**src/rtl/exec_mul_ctrl.sv**
```systemverilog
// rtl/exec_mul_ctrl.sv - execute-stage sequencer with iterative shift-add unsigned multiplier
`ifndef REG_SIZE
`define REG_SIZE 32
`endif
`ifndef ADDR_SIZE
`define ADDR_SIZE 32
`endif

module exec_mul_ctrl #(
    parameter int W  = `REG_SIZE,
    parameter int AW = `ADDR_SIZE
) (
    input  logic          clk,
    input  logic          reset,
    input  logic          flush,
    input  logic          in_valid,
    input  logic          in_is_mul,
    input  logic [W-1:0]  in_src_a,
    input  logic [W-1:0]  in_src_b,
    input  logic [W-1:0]  in_aluresult,
    input  logic          in_zero,
    input  logic          in_overflow,
    input  logic [AW-1:0] in_new_pc,
    input  logic [4:0]    in_dst,
    output logic          stall,
    output logic          busy,
    output logic          out_valid,
    output logic [W-1:0]  pre_aluresult,
    output logic          pre_zero,
    output logic          pre_overflow,
    output logic [AW-1:0] pre_new_pc,
    output logic [4:0]    pre_dst
);

    localparam int CW = (W > 1) ? $clog2(W) : 1;

    typedef enum logic {
        IDLE = 1'b0,
        MUL  = 1'b1
    } state_t;

    state_t          state;
    logic [2*W-1:0]  acc;
    logic [2*W-1:0]  mcand;
    logic [W-1:0]    mplier;
    logic [CW-1:0]   count;
    logic [AW-1:0]   pc_q;
    logic [4:0]      dst_q;
    logic [2*W-1:0]  acc_next;

    // Stall is a pure decode of registered state so decode never sees a combinational loop.
    assign stall = (state == MUL);
    assign busy  = (state == MUL);

    // Partial-product accumulation for the current multiplier bit.
    always_comb begin
        acc_next = acc;
        if (mplier[0]) begin
            acc_next = acc + mcand;
        end
    end

    // Sequencer: ALU pass-through in IDLE, one shift-add step per cycle in MUL.
    always_ff @(posedge clk or negedge reset) begin
        if (!reset) begin
            state         <= IDLE;
            acc           <= '0;
            mcand         <= '0;
            mplier        <= '0;
            count         <= '0;
            pc_q          <= '0;
            dst_q         <= '0;
            out_valid     <= 1'b0;
            pre_aluresult <= '0;
            pre_zero      <= 1'b0;
            pre_overflow  <= 1'b0;
            pre_new_pc    <= '0;
            pre_dst       <= '0;
        end else if (flush) begin
            // Redirect kills both an in-flight multiply and whatever is being offered now.
            state     <= IDLE;
            count     <= '0;
            out_valid <= 1'b0;
        end else begin
            case (state)
                IDLE: begin
                    if (in_valid && !in_is_mul) begin
                        pre_aluresult <= in_aluresult;
                        pre_zero      <= in_zero;
                        pre_overflow  <= in_overflow;
                        pre_new_pc    <= in_new_pc;
                        pre_dst       <= in_dst;
                        out_valid     <= 1'b1;
                    end else if (in_valid && in_is_mul) begin
                        acc       <= '0;
                        mcand     <= {{W{1'b0}}, in_src_a};
                        mplier    <= in_src_b;
                        count     <= '0;
                        pc_q      <= in_new_pc;
                        dst_q     <= in_dst;
                        out_valid <= 1'b0;
                        state     <= MUL;
                    end else begin
                        out_valid <= 1'b0;
                    end
                end
                MUL: begin
                    acc    <= acc_next;
                    mcand  <= mcand << 1;
                    mplier <= mplier >> 1;
                    count  <= count + 1'b1;
                    if (count == CW'(W - 1)) begin
                        pre_aluresult <= acc_next[W-1:0];
                        pre_zero      <= (acc_next[W-1:0] == '0);
                        pre_overflow  <= |acc_next[2*W-1:W];
                        pre_new_pc    <= pc_q;
                        pre_dst       <= dst_q;
                        out_valid     <= 1'b1;
                        count         <= '0;
                        state         <= IDLE;
                    end else begin
                        out_valid <= 1'b0;
                    end
                end
                default: begin
                    state     <= IDLE;
                    out_valid <= 1'b0;
                end
            endcase
        end
    end

endmodule
```
**config.mk**
```make
export PLATFORM = ihp-sg13g2
export DESIGN_NAME = exec_mul_ctrl
export DESIGN_NICKNAME = d
export VERILOG_FILES = /design/src/rtl/exec_mul_ctrl.sv
export SDC_FILE = /design/constraint.sdc
export NUM_CORES = 1
export LEC_CHECK = 0
export BUFFER_PORTS_ARGS = -buffer_cell sg13g2_buf_1
export CORE_ASPECT_RATIO = 1.2
export CORE_UTILIZATION = 50
export CTS_BUF_LIST = sg13g2_buf_2 sg13g2_buf_4 sg13g2_buf_8
export DETAILED_ROUTE_END_ITERATION = 6
export GPL_ROUTABILITY_DRIVEN = 0
export PLACE_DENSITY = 0.76
export SYNTH_ARGS = -nofsm -noshare
export SYNTH_HDL_FRONTEND = slang
export SYNTH_SLANG_ARGS = --single-unit
```
**constraint.sdc**
```tcl
create_clock -name clk -period 2.4 [get_ports clk]
set_input_delay 0 -clock clk [delete_from_list [all_inputs] [get_ports clk]]
set_output_delay 0 -clock clk [all_outputs]
set_load 0.1 [all_outputs]
```
; ---- Yosys cells after proc, flatten, opt, wreduce, memory -nomap -nowiden
; Cells that the tools add are included.
[word_totals]
regBits = 275
in_bits = 140
out_inout_bits = 74
[classes]
add_sub_neg = 2
n_reduce_logical = 9
n_bitwise = 3
n_eq_ne = 7
mux = 39
[ops]
columns = operator, n
row1 = 64-bit two-way mux, 5
row2 = 64-bit one-hot mux with 2 select lines, 2
row3 = 32-bit two-way mux, 6
row4 = 32-bit one-hot mux with 2 select lines, 3
row5 = 64-bit adder, 1
row6 = 32-bit zero test, 1
row7 = 32-bit OR reduction, 1
row8 = 5-bit two-way mux, 6
row9 = 5-bit one-hot mux with 2 select lines, 2
row10 = 1-bit two-way mux, 11
row11 = 1-bit one-hot mux with 2 select lines, 4
row12 = 2-bit inequality test (second input constant), 3
row13 = 3-bit inequality test (second input constant), 2
row14 = 3-bit AND reduction, 2
row15 = 5-bit by 1-bit adder with 5-bit output (second input constant), 1
row16 = 5-bit equality test (second input constant), 1
row17 = 4-bit AND reduction, 1
row18 = 1-bit inverter, 3
row19 = 1-bit logical AND, 2
row20 = 2-bit by 1-bit inequality test with 1-bit output (second input constant), 1
row21 = 2-bit AND reduction, 1
row22 = 1-bit zero test, 1

; ---- Logic depth before layout (Yosys ltp)
; Gate-level depths: netlist (run 1).
[depth]
word_depth = 5
depth_mapped = 21
depth_no_buf = 14

; ---- Worst setup path before layout (run 1)
; Ideal clock, no wire load.
[synth_timing]
path_type = reg2reg
startpoint = reg state (netlist: busy)
endpoint = reg pre_overflow
synth_period_minus_slack_ns = 2.423
t_arrival_ns = 2.284
t_required_ns = 2.261
slack_ns = -0.023
path_stages_with_launch = 16
path_cell_list = dfrbpq_1 > buf_4 > nor2b_1 > buf_1 > and2_1 > a21oi_1 > buf_4 > nor3_1 > nand4_1 > nor4_1 > nand4_1 > nor4_2 > nand4_1 > nor4_1 > and4_1 > a221oi_1
[synth_via]
elab_chain_cells = 3
elab_cells_between_ends = 5
classes_between = 2 x eq/ne / 1 x mux / 1 x bitwise / 1 x reduce/logical
[synth_lines]
columns = element, line
row1 = from (decl), 42  ; state_t state;
row2 = from (signal assigned), 66  ; state <= IDLE;
row3 = from (signal assigned), 81  ; state <= IDLE;
row4 = from (signal assigned), 102  ; state <= MUL;
row5 = 1-bit inverter (no source line), -
row6 = 2-bit inequality test (no source line), -
row7 = 3-bit AND reduction (no source line), -
row8 = to (signal assigned), 90  ; pre_overflow <= in_overflow;
row9 = to (signal assigned), 115  ; pre_overflow <= |acc_next[2*W-1:W];
row10 = to (decl), 30  ; output logic pre_overflow,
; Several ways; a longest one is shown, not always the timed one.
; A chain may end at the register's enable or synchronous reset.

; ---- Final worst setup path (run 1)
[layout_timing]
startpoint = reg acc[0]
endpoint = reg pre_overflow
[layout_via]
elab_chain_cells = 5
[layout_lines]
columns = element, line
row1 = from (decl), 43  ; logic [2*W-1:0] acc;
row2 = from (signal assigned), 108  ; acc <= acc_next;
row3 = 64-bit adder, 59  ; acc_next = acc + mcand;
row4 = 64-bit two-way mux, 58  ; if (mplier[0]) begin
row5 = 32-bit OR reduction, 115
row6 = 1-bit two-way mux, 112  ; if (count == CW'(W - 1)) begin
row7 = 1-bit one-hot mux with 2 select lines, 85  ; case (state)
; Every way passes these cells. The select of a mux whose other input is x is not followed.

==> results of run 1 <==
critical path, cell delays in order, from the launching register on:
cell and delay (ns):
dfrbpq_2 0.19, a21oi_2 0.09, buf_1 0.08, a221oi_1 0.09
a221oi_1 0.22, buf_1 0.12, nand3b_1 0.09, buf_2 0.09
a22oi_1 0.14, buf_1 0.11, buf_1 0.07, nand4_1 0.05
a21oi_1 0.11, nor4_1 0.17, nand4_1 0.16, nor4_2 0.18
nand4_1 0.17, nor4_2 0.15, and4_1 0.17, a221oi_1 0.08
worst paths after layout:
kind	start	endpoint	slack, ns	cells past startpoint
max in group asynchronous	reset	mcand[8]	1.35	5
min reg2reg	pre_new_pc[25]	pre_new_pc[25]	0.28	2
max reg2reg	acc[0]	pre_overflow	-0.28	19
min	in_aluresult[26]	pre_aluresult[26]	0.04	4
max	acc[0]	pre_overflow	-0.28	19
min in group asynchronous	reset	pre_aluresult[6]	0.34	2
where the power goes:
| part | switching (mW) | internal [mW] |
|---|---|---|
| Combinational | 2.07 | 0.945 |
| Clock | 1.25 | 1.51 |
| Sequential | 0.292 | 6.98 |
placed cells by master, fill, tap and decap left out, types with 59 or more instances in the layout:
master         instances
dlygate4sd3_1        128
buf_1                875
xor2_1                59
a21o_1                71
buf_2                 92
o21ai_1              307
nor2_1               132
a21oi_1              188
inv_1                107
nor2b_1              110
a22oi_1               69
xnor2_1               87
nand2_1              309
dfrbpq_1             259
what timing repair did:
item | 4_1_cts | 5_1_grt
hold endpoints to repair | 165 | 0
setup buffers | 19 | 25
hold buffers | 128 | 0
gates resized for setup | 34 | 46
pin swaps | 31 | 54
setup endpoints to repair | 17 | 36
state kept, by name (all words and copies together), names as in the netlist:
signal / cells
mplier: 32
pre_overflow: 1
dst_q: 5
mcand: 64
pre_zero: 1
count: 5
pre_dst: 5
out_valid: 1
busy: 1
acc: 64
pre_aluresult: 32
pre_new_pc: 32
pc_q: 32
kinds of logic after synthesis:
| family | after synthesis |
|---|---|
| AOI/OAI and AO/OA | 692 |
| xor gates and xnor gates | 146 |
| buffers and inverters | 411 |
| DFF | 275 |
| muxes | 58 |
| and+or+nand+nor | 913 |
through the flow:
step	setup TNS, ns	hold slack (ns)
5_1_grt	-5.44	0.0225
6_report	-1.96	0.0409
4_1_cts	-0.729	0.00877
3_5_place_dp	-1.48	0.203
3_3_place_gp	-0.595	0.202
2_1_floorplan	0	0.0970
layer usage:
layer | vias to the layer above | part of all wire | wire (um)
Metal3 | 1398 | 0.39 | 36300
Metal5 | - | 0.00027 | 25
Metal1 | 10400 | - | -
Metal4 | 15 | 0.11 | 10400
Metal2 | 10300 | 0.50 | 47200
final cells by class:
class,count,area (um^2),area share
clock buffers,49,1160,0.0268
multi-input cells,1809,18200,0.423
repair buffers,1110,9570,0.222
flip-flops and latches,275,13500,0.314
inverters,108,591,0.0137
clock inverters,3,20.0,0.000464
==> results.yml, run 1 <==
logic_synthesis:
  syn_area_per_cell_um2: 14.0
  synthMuxAreaShare: 0.0301
  synth-compound-area-share: 0.197
  ys_warn_count: 1
  synth_xor_area_frac: 0.0606
  ys_top_cells_by_area: "dfrbpq_1 (39%), o21ai_1 (8.0%), nand2_1 (6.6%)"
  yosys.area.top_type: "dfrbpq_1"
  synth-simple-area-share: 0.227
  synth_top_area_share: 0.385
  synth.cell_area_um2: 35000
  yosys_most_used_dff: "dfrbpq_1"
  syn_nets: 2635
  netlist_instances: 2495
  synth_most_common_cell: "nand2_1"
  synth_cell_type_count: 37
  synth-seq-cells: 275
  synth_comb_area_leader: "simple AND/OR/NAND/NOR gates"
  ys_top_cells_by_count: "nand2_1 (316), o21ai_1 (307), dfrbpq_1 (275), a21oi_1 (203), buf_1 (194)"
  yosysSeqAreaShare: 0.385
floorplanning:
  ios: 214
  core_area_um2: 69200
  fp-row-count: 76
  die_y_um: 325
  design.die.area_um2: 89700
  start_util: 0.505
  die_w_um: 276
  taps: 0
cts:
  clk_path_buf_depth: 3
  cts_tree: "done"
  clk_latency_ns: 0.30
  cts_sinks: 275
  path_clk_slew_ns: 0.04
  numCtsBuffers: 44
  root_buffer: "buf_8"
  cts_max_level: 3
route:
  wl_per_cell_um: 28.0
  routed_via_density: 6.59
  wl_mm: 93.9
  drt_iter0_markers: 1841
  drt_drc_violations_left: 0
  route.vias.total: 22100
  final_antenna_net_count: 0
  dr.pass1.iters: 5
sta:
  setup_viol: 17
  finalCritPeriodShare: 1.12
  slew_viol_final: 0
  skew_ns: 0.0189
  slew_headroom: 0.781
  drv_fanout: 0
  fin_crit_ns: 2.68
  worstMarginPinSlew_ns: 0.550
  rsz0062_at_grt: "yes"
  fmax_ghz: 0.373
  finalHoldViolCount: 0
  fin_ws_ns: -0.280
final_layout:
  fin_area_um2: 43100
  nets: 3488
  drive_above_1_share: 0.0692
  final_util: 0.622
  diodes: 0
  fill_cells: 3462
  final_cells: 3354
  area_delta_synth_final_pct: 23.2
placement:
  io_buffers: 213
  place_ws_ns: -0.264
  place_hpwl_mm: 67.9
  post_dp_cell_area_um2: 39200
  place_inst: 3138
grt:
  grt_pass1_vias: 20500
  gr-total-overflow: 0
  grt_util_metal2: 0.351
  antenna_found_initial: 0
  grt_pass1_wl_mm: 143
  grt_max_degree: 9
  metal3_usage: 0.178
  busiest_layer: "Metal2"
  metal4_usage: 0.0201
  track_usage: 0.132
power:
  p_total_mw: 13.0
  peakVddDrop_uv: 10100
  leakagePower_nw: 1930
  power_density_nw_per_um2: 303
status:
  status: "finished, violations left"
  violations: "setup timing"
setup_path:
  worst_setup_path_end_kind: "register"
  worstPathRequired_ns: 2.55
  worst-path-max-fanout: 3
  arrival_ns: 2.82
  critPathLaunchType: "register"
  setup.worst_path.class: "register to register"
flow_run:
  cap_violations: 0
worst_hold_path:
  hold_path_class: "input port to register"
Note: power is estimated with default switching activity, not from simulation.
==> inputs of run 2 (changes only) <==
--- a/config.mk
+++ b/config.mk
@@ -7,6 +7,7 @@
 export LEC_CHECK = 0
 export BUFFER_PORTS_ARGS = -buffer_cell sg13g2_buf_1
 export CORE_ASPECT_RATIO = 1.2
+export CORE_MARGIN = 20
 export CORE_UTILIZATION = 50
 export CTS_BUF_LIST = sg13g2_buf_2 sg13g2_buf_4 sg13g2_buf_8
 export DETAILED_ROUTE_END_ITERATION = 6
==> results.yml, run 2 (synthesis results as in run 1) <==
status:
  status: "finished, violations left"
  violations: "setup timing"
grt:
  grt_pass1_vias: 20600
  grt_util_metal2: 0.351
  track_usage: 0.129
  busiest_layer: "Metal2"
  metal3_usage: 0.175
  antenna_found_initial: 0
  grt_max_degree: 9
  metal4_usage: 0.0143
  gr-total-overflow: 0
  grt_pass1_wl_mm: 144
setup_path:
  worst-path-max-fanout: 4
  cp_slowest_cell: "dfrbpq_2"
  arrival_ns: 2.84
  worstPathRequired_ns: 2.55
  max_stage_delay_ns: 0.19
  worst_setup_path_end_kind: "register"
  path_cells: "nand3_1, buf_1, nand2_1, a21o_1, a221oi_1, buf_2, o21ai_1, buf_2, buf_8, a221oi_1, buf_2, buf_1, nand4_1, and4_1, xor2_1, and3_1, nand4_1, nor4_2, and4_1, a221oi_1"
  critPathLaunchType: "register"
  reg2reg_from: "mcand[0]"
  setup.worst_path.class: "register to register"
  crit_path_start: "mcand[0]"
final_layout:
  drive_above_1_share: 0.0663
  fin_area_um2: 43100
  final_util: 0.631
  multi_input_area_um2: 18200
  fill_cells: 3385
  area_delta_synth_final_pct: 23.3
  most-common-layout-cells: "buf_1 (875), nand2_1 (307), o21ai_1 (307), dfrbpq_1 (261), a21oi_1 (188)"
  top_regs: "acc (64), mcand (64)"
  nets: 3485
  diodes: 0
  mostFrequentLayoutCell: "buf_1"
  seq_area_um2: 13500
cts:
  cts_sinks: 275
  clk_latency_ns: 0.30
  cts_tree: "done"
  clk_path_buf_depth: 3
  cts_max_level: 3
  root_buffer: "buf_8"
  numCtsBuffers: 44
  path_clk_slew_ns: 0.04
sta:
  fin_hold_ws_ns: 0.0344
  fmax_ghz: 0.373
  skew_ns: 0.0176
  finalHoldViolCount: 0
  slew_viol_final: 0
  fin_crit_ns: 2.68
  slew_headroom: 0.811
  drv_fanout: 0
  worstMarginPinSlew_ns: 0.473
  fin_ws_ns: -0.281
  fin_tns_setup_ns: -1.73
  finalCritPeriodShare: 1.12
  rsz0062_at_grt: "yes"
  setup_viol: 16
power:
  leakagePower_nw: 1880
  power_density_nw_per_um2: 303
  peakVddDrop_uv: 5610
floorplanning:
  die_w_um: 281
  fp-row-count: 75
  core_area_um2: 68300
  ios: 214
  design.die.area_um2: 92800
  die_y_um: 330
  taps: 0
  start_util: 0.512
route:
  drt_drc_violations_left: 0
  routedLengthmetal2_mm: 47.0
  wl_mm: 93.7
  wl_per_cell_um: 28.0
  dr.pass1.iters: 5
  routed_via_density: 6.57
  drt_iter0_markers: 1905
  route.vias.total: 22000
  final_antenna_net_count: 0
  dr_wl_metal4_mm: 10.2
  metal3_wirelength_mm: 36.3
worst_hold_path:
  hold_start: "in_src_b[26]"
  hold_path_class: "input port to register"
flow_run:
  cap_violations: 0
placement:
  io_buffers: 213
  place_hpwl_mm: 68.8
  post_dp_cell_area_um2: 39100
-- run 2: layout make-up --
type / count / area share
Timing Repair Buffer: 1107 / 0.224
Multi-Input combinational cell: 1809 / 0.422
Clock buffer: 49 / 0.0268
Clock inverter: 2 / 0.000379
Inverter: 108 / 0.0137
Sequential cell: 275 / 0.313
-- run 2: through the flow --
| step | total power [mW] | std cells | setup slack (ns) |
|---|---|---|---|
| after floorplan | 9.20 | 2495 | 0.0465 |
| after CTS | 12.9 | 3345 | -0.177 |
| after detailed placement | 10.0 | 3126 | -0.325 |
| final | 13.1 | 3350 | -0.281 |
| after global placement | 9.94 | 3126 | -0.273 |
| after global routing | 13.5 | 3350 | -0.456 |
-- run 2: worst max-delay path, delay by kind of cell (launching register included) --
kind	cells	cell delay (ns)
simple gates	8	1.01
buf+inv	6	0.64
compound gates	5	0.58
flops	1	0.19
xor+xnor	1	0.10
-- run 2: path summary, 6_finish.rpt --
kind,to,cells after the start,slack [ns]
max,pre_overflow,20,-0.28
min,mplier[26],4,0.03
max reg2reg,pre_overflow,20,-0.28
min reg2reg,pre_new_pc[24],2,0.28
max in group asynchronous,pre_aluresult[22],4,1.42
min in group asynchronous,mcand[25],1,0.19
-- run 2: what timing repair did --
item,4_1_cts,5_1_grt
setup buffers,39,21
hold buffers,131,0
endpoints found under the setup margin,15,33
cloned,0,0
endpoints found under the hold margin,167,0
pin swaps,56,46
resized for setup,45,40
-- run 2: where the power goes --
group	switching [mW]	internal, mW
clock network	1.24	1.51
registers	0.287	6.98
logic	2.08	0.959
-- run 2: per-layer routing --
| metal | vias up | share of wire |
|---|---|---|
| Metal2 | 10200 | 0.50 |
| Metal1 | 10400 | - |
| Metal4 | 19 | 0.11 |
| Metal5 | - | 0.0017 |
| Metal3 | 1443 | 0.39 |
==> inputs of run 3 (changes only) <==
--- a/config.mk
+++ b/config.mk
@@ -8,11 +8,11 @@
 export BUFFER_PORTS_ARGS = -buffer_cell sg13g2_buf_1
 export CORE_ASPECT_RATIO = 1.2
 export CORE_MARGIN = 20
-export CORE_UTILIZATION = 50
+export CORE_UTILIZATION = 56
 export CTS_BUF_LIST = sg13g2_buf_2 sg13g2_buf_4 sg13g2_buf_8
 export DETAILED_ROUTE_END_ITERATION = 6
 export GPL_ROUTABILITY_DRIVEN = 0
-export PLACE_DENSITY = 0.76
+export PLACE_DENSITY = 0.84
 export SYNTH_ARGS = -nofsm -noshare
 export SYNTH_HDL_FRONTEND = slang
 export SYNTH_SLANG_ARGS = --single-unit
==> results.yml, run 3 (synthesis results as in run 1) <==
sta:
  finalCritPeriodShare: 1.17
  finalHoldViolCount: 0
  setup_viol: 30
  drv_fanout: 0
  slew_headroom: 0.810
  worstMarginPinSlew_ns: 0.477
  skew_ns: 0.0194
  rsz0062_at_grt: "yes"
  fin_ws_ns: -0.418
  fin_crit_ns: 2.82
  slew_viol_final: 0
  fmax_ghz: 0.355
route:
  routed_via_density: 7.17
  wl_mm: 109
  drt_drc_violations_left: 0
  final_antenna_net_count: 0
  route.vias.total: 24200
  drt_iter0_markers: 2879
  dr.pass1.iters: 5
  wl_per_cell_um: 32.4
floorplanning:
  die_w_um: 268
  fp-row-count: 71
  taps: 0
  design.die.area_um2: 84100
  ios: 214
  start_util: 0.573
  die_y_um: 314
  core_area_um2: 61100
cts:
  cts_sinks: 275
  cts_max_level: 3
  path_clk_slew_ns: 0.04
  numCtsBuffers: 44
  clk_path_buf_depth: 3
  clk_latency_ns: 0.30
  cts_tree: "done"
  root_buffer: "buf_8"
setup_path:
  cp_common_cell: "xnor2_1"
  critPathLaunchType: "register"
  critical-path-top-delay-family: "simple AND/OR/NAND/NOR gates"
  worstPathRequired_ns: 2.55
  arrival_ns: 2.97
  path_cells: "xnor2_1, buf_1, nand2b_1, nor3_1, a221oi_1, nand4_1, buf_1, o21ai_1, nor2b_1, xnor2_1, nand2_1, xnor2_1, nand4_1, nor4_2, and4_1, a221oi_1"
  setup.worst_path.class: "register to register"
  cp_slowest_cell: "nand4_1"
  worst-path-max-fanout: 4
  max_stage_delay_ns: 0.24
  reg2reg_slack_ns: -0.42
  worst_setup_path_end_kind: "register"
  crit_buf_inv: 2
worst_hold_path:
  hold_path_class: "input port to register"
status:
  status: "finished, violations left"
  violations: "setup timing"
power:
  power_density_nw_per_um2: 308
  p_total_mw: 13.4
  peakVddDrop_uv: 7740
  leakagePower_nw: 1480
final_layout:
  area_delta_synth_final_pct: 24.2
  most-common-layout-cells: "buf_1 (874), o21ai_1 (307), nand2_1 (305), dfrbpq_1 (256), a21oi_1 (187)"
  diodes: 0
  drive_above_1_share: 0.0780
  top_regs: "acc (64), mcand (64)"
  mostFrequentLayoutCell: "buf_1"
  nets: 3505
  fill_cells: 2453
  final_cells: 3370
placement:
  io_buffers: 213
  place_inst: 3098
  place_hpwl_mm: 68.4
flow_run:
  cap_violations: 0
grt:
  grt_max_degree: 9
  gr-total-overflow: 0
  track_usage: 0.152
  antenna_found_initial: 0
  grt_pass1_vias: 21100
  grt_pass1_wl_mm: 152
[run 3: repair_timing]
item,in CTS,in global routing
setup buffers,38,73
setup endpoints to repair,16,32
pin swaps,71,84
hold endpoints to repair,157,2
resized for setup,46,74
hold buffers,125,2
[run 3: final cells by class]
class | count | area [um^2] | share of cell area
repair buffers | 1127 | 9900 | 0.228
multi-input cells | 1809 | 18300 | 0.421
flip-flops and latches | 275 | 13500 | 0.311
clock buffers | 49 | 1160 | 0.0266
clock inverters | 2 | 16.3 | 0.000376
inverters | 108 | 591 | 0.0136
[run 3: worst min-delay path, delay by kind of cell]
family,cells,cell delay [ns]
AOI/OAI and AO/OA,2,0.14
and+or+nand+nor,1,0.08
buffers and inverters,1,0.07
[run 3: worst paths after layout]
kind | end | start | depth (start not counted)
setup / recovery | pre_overflow | acc[38] | 16
hold / removal | mcand[9] | in_src_a[9] | 4
hold reg to reg | count[3] | count[3] | 2
max in group asynchronous | pc_q[0] | reset | 4
setup reg to reg | pre_overflow | acc[38] | 16
min in group asynchronous | pre_new_pc[3] | reset | 2
[run 3: per-stage QoR]
stage	hold slack, ns	cell area [um^2]	setup TNS (ns)	setup WS (ns)	utilization
after floorplan	0.0970	35000	0	0.0465	-
after global placement	0.202	39000	-0.583	-0.212	0.639
after detailed placement	0.204	39000	-1.38	-0.302	0.639
after CTS	0.00102	42700	-0.355	-0.167	0.699
after global routing	0.0167	43400	-10.89	-0.563	0.711
final	0.0307	43400	-5.70	-0.418	0.711
[run 3: routing by layer]
metal | vias to the layer above | GRT usage | routed length, um | part of all wire
Metal1 | 10400 | - | - | -
Metal2 | 11100 | 0.407 | 49300 | 0.45
Metal3 | 2543 | 0.194 | 39300 | 0.36
Metal4 | 73 | 0.0332 | 20400 | 0.19
Metal5 | - | 0 | 340 | 0.0031
[run 3: power by group]
part | internal, mW | switching [mW]
combinational | 0.993 | 2.26
clock | 1.51 | 1.31
sequential | 6.98 | 0.338
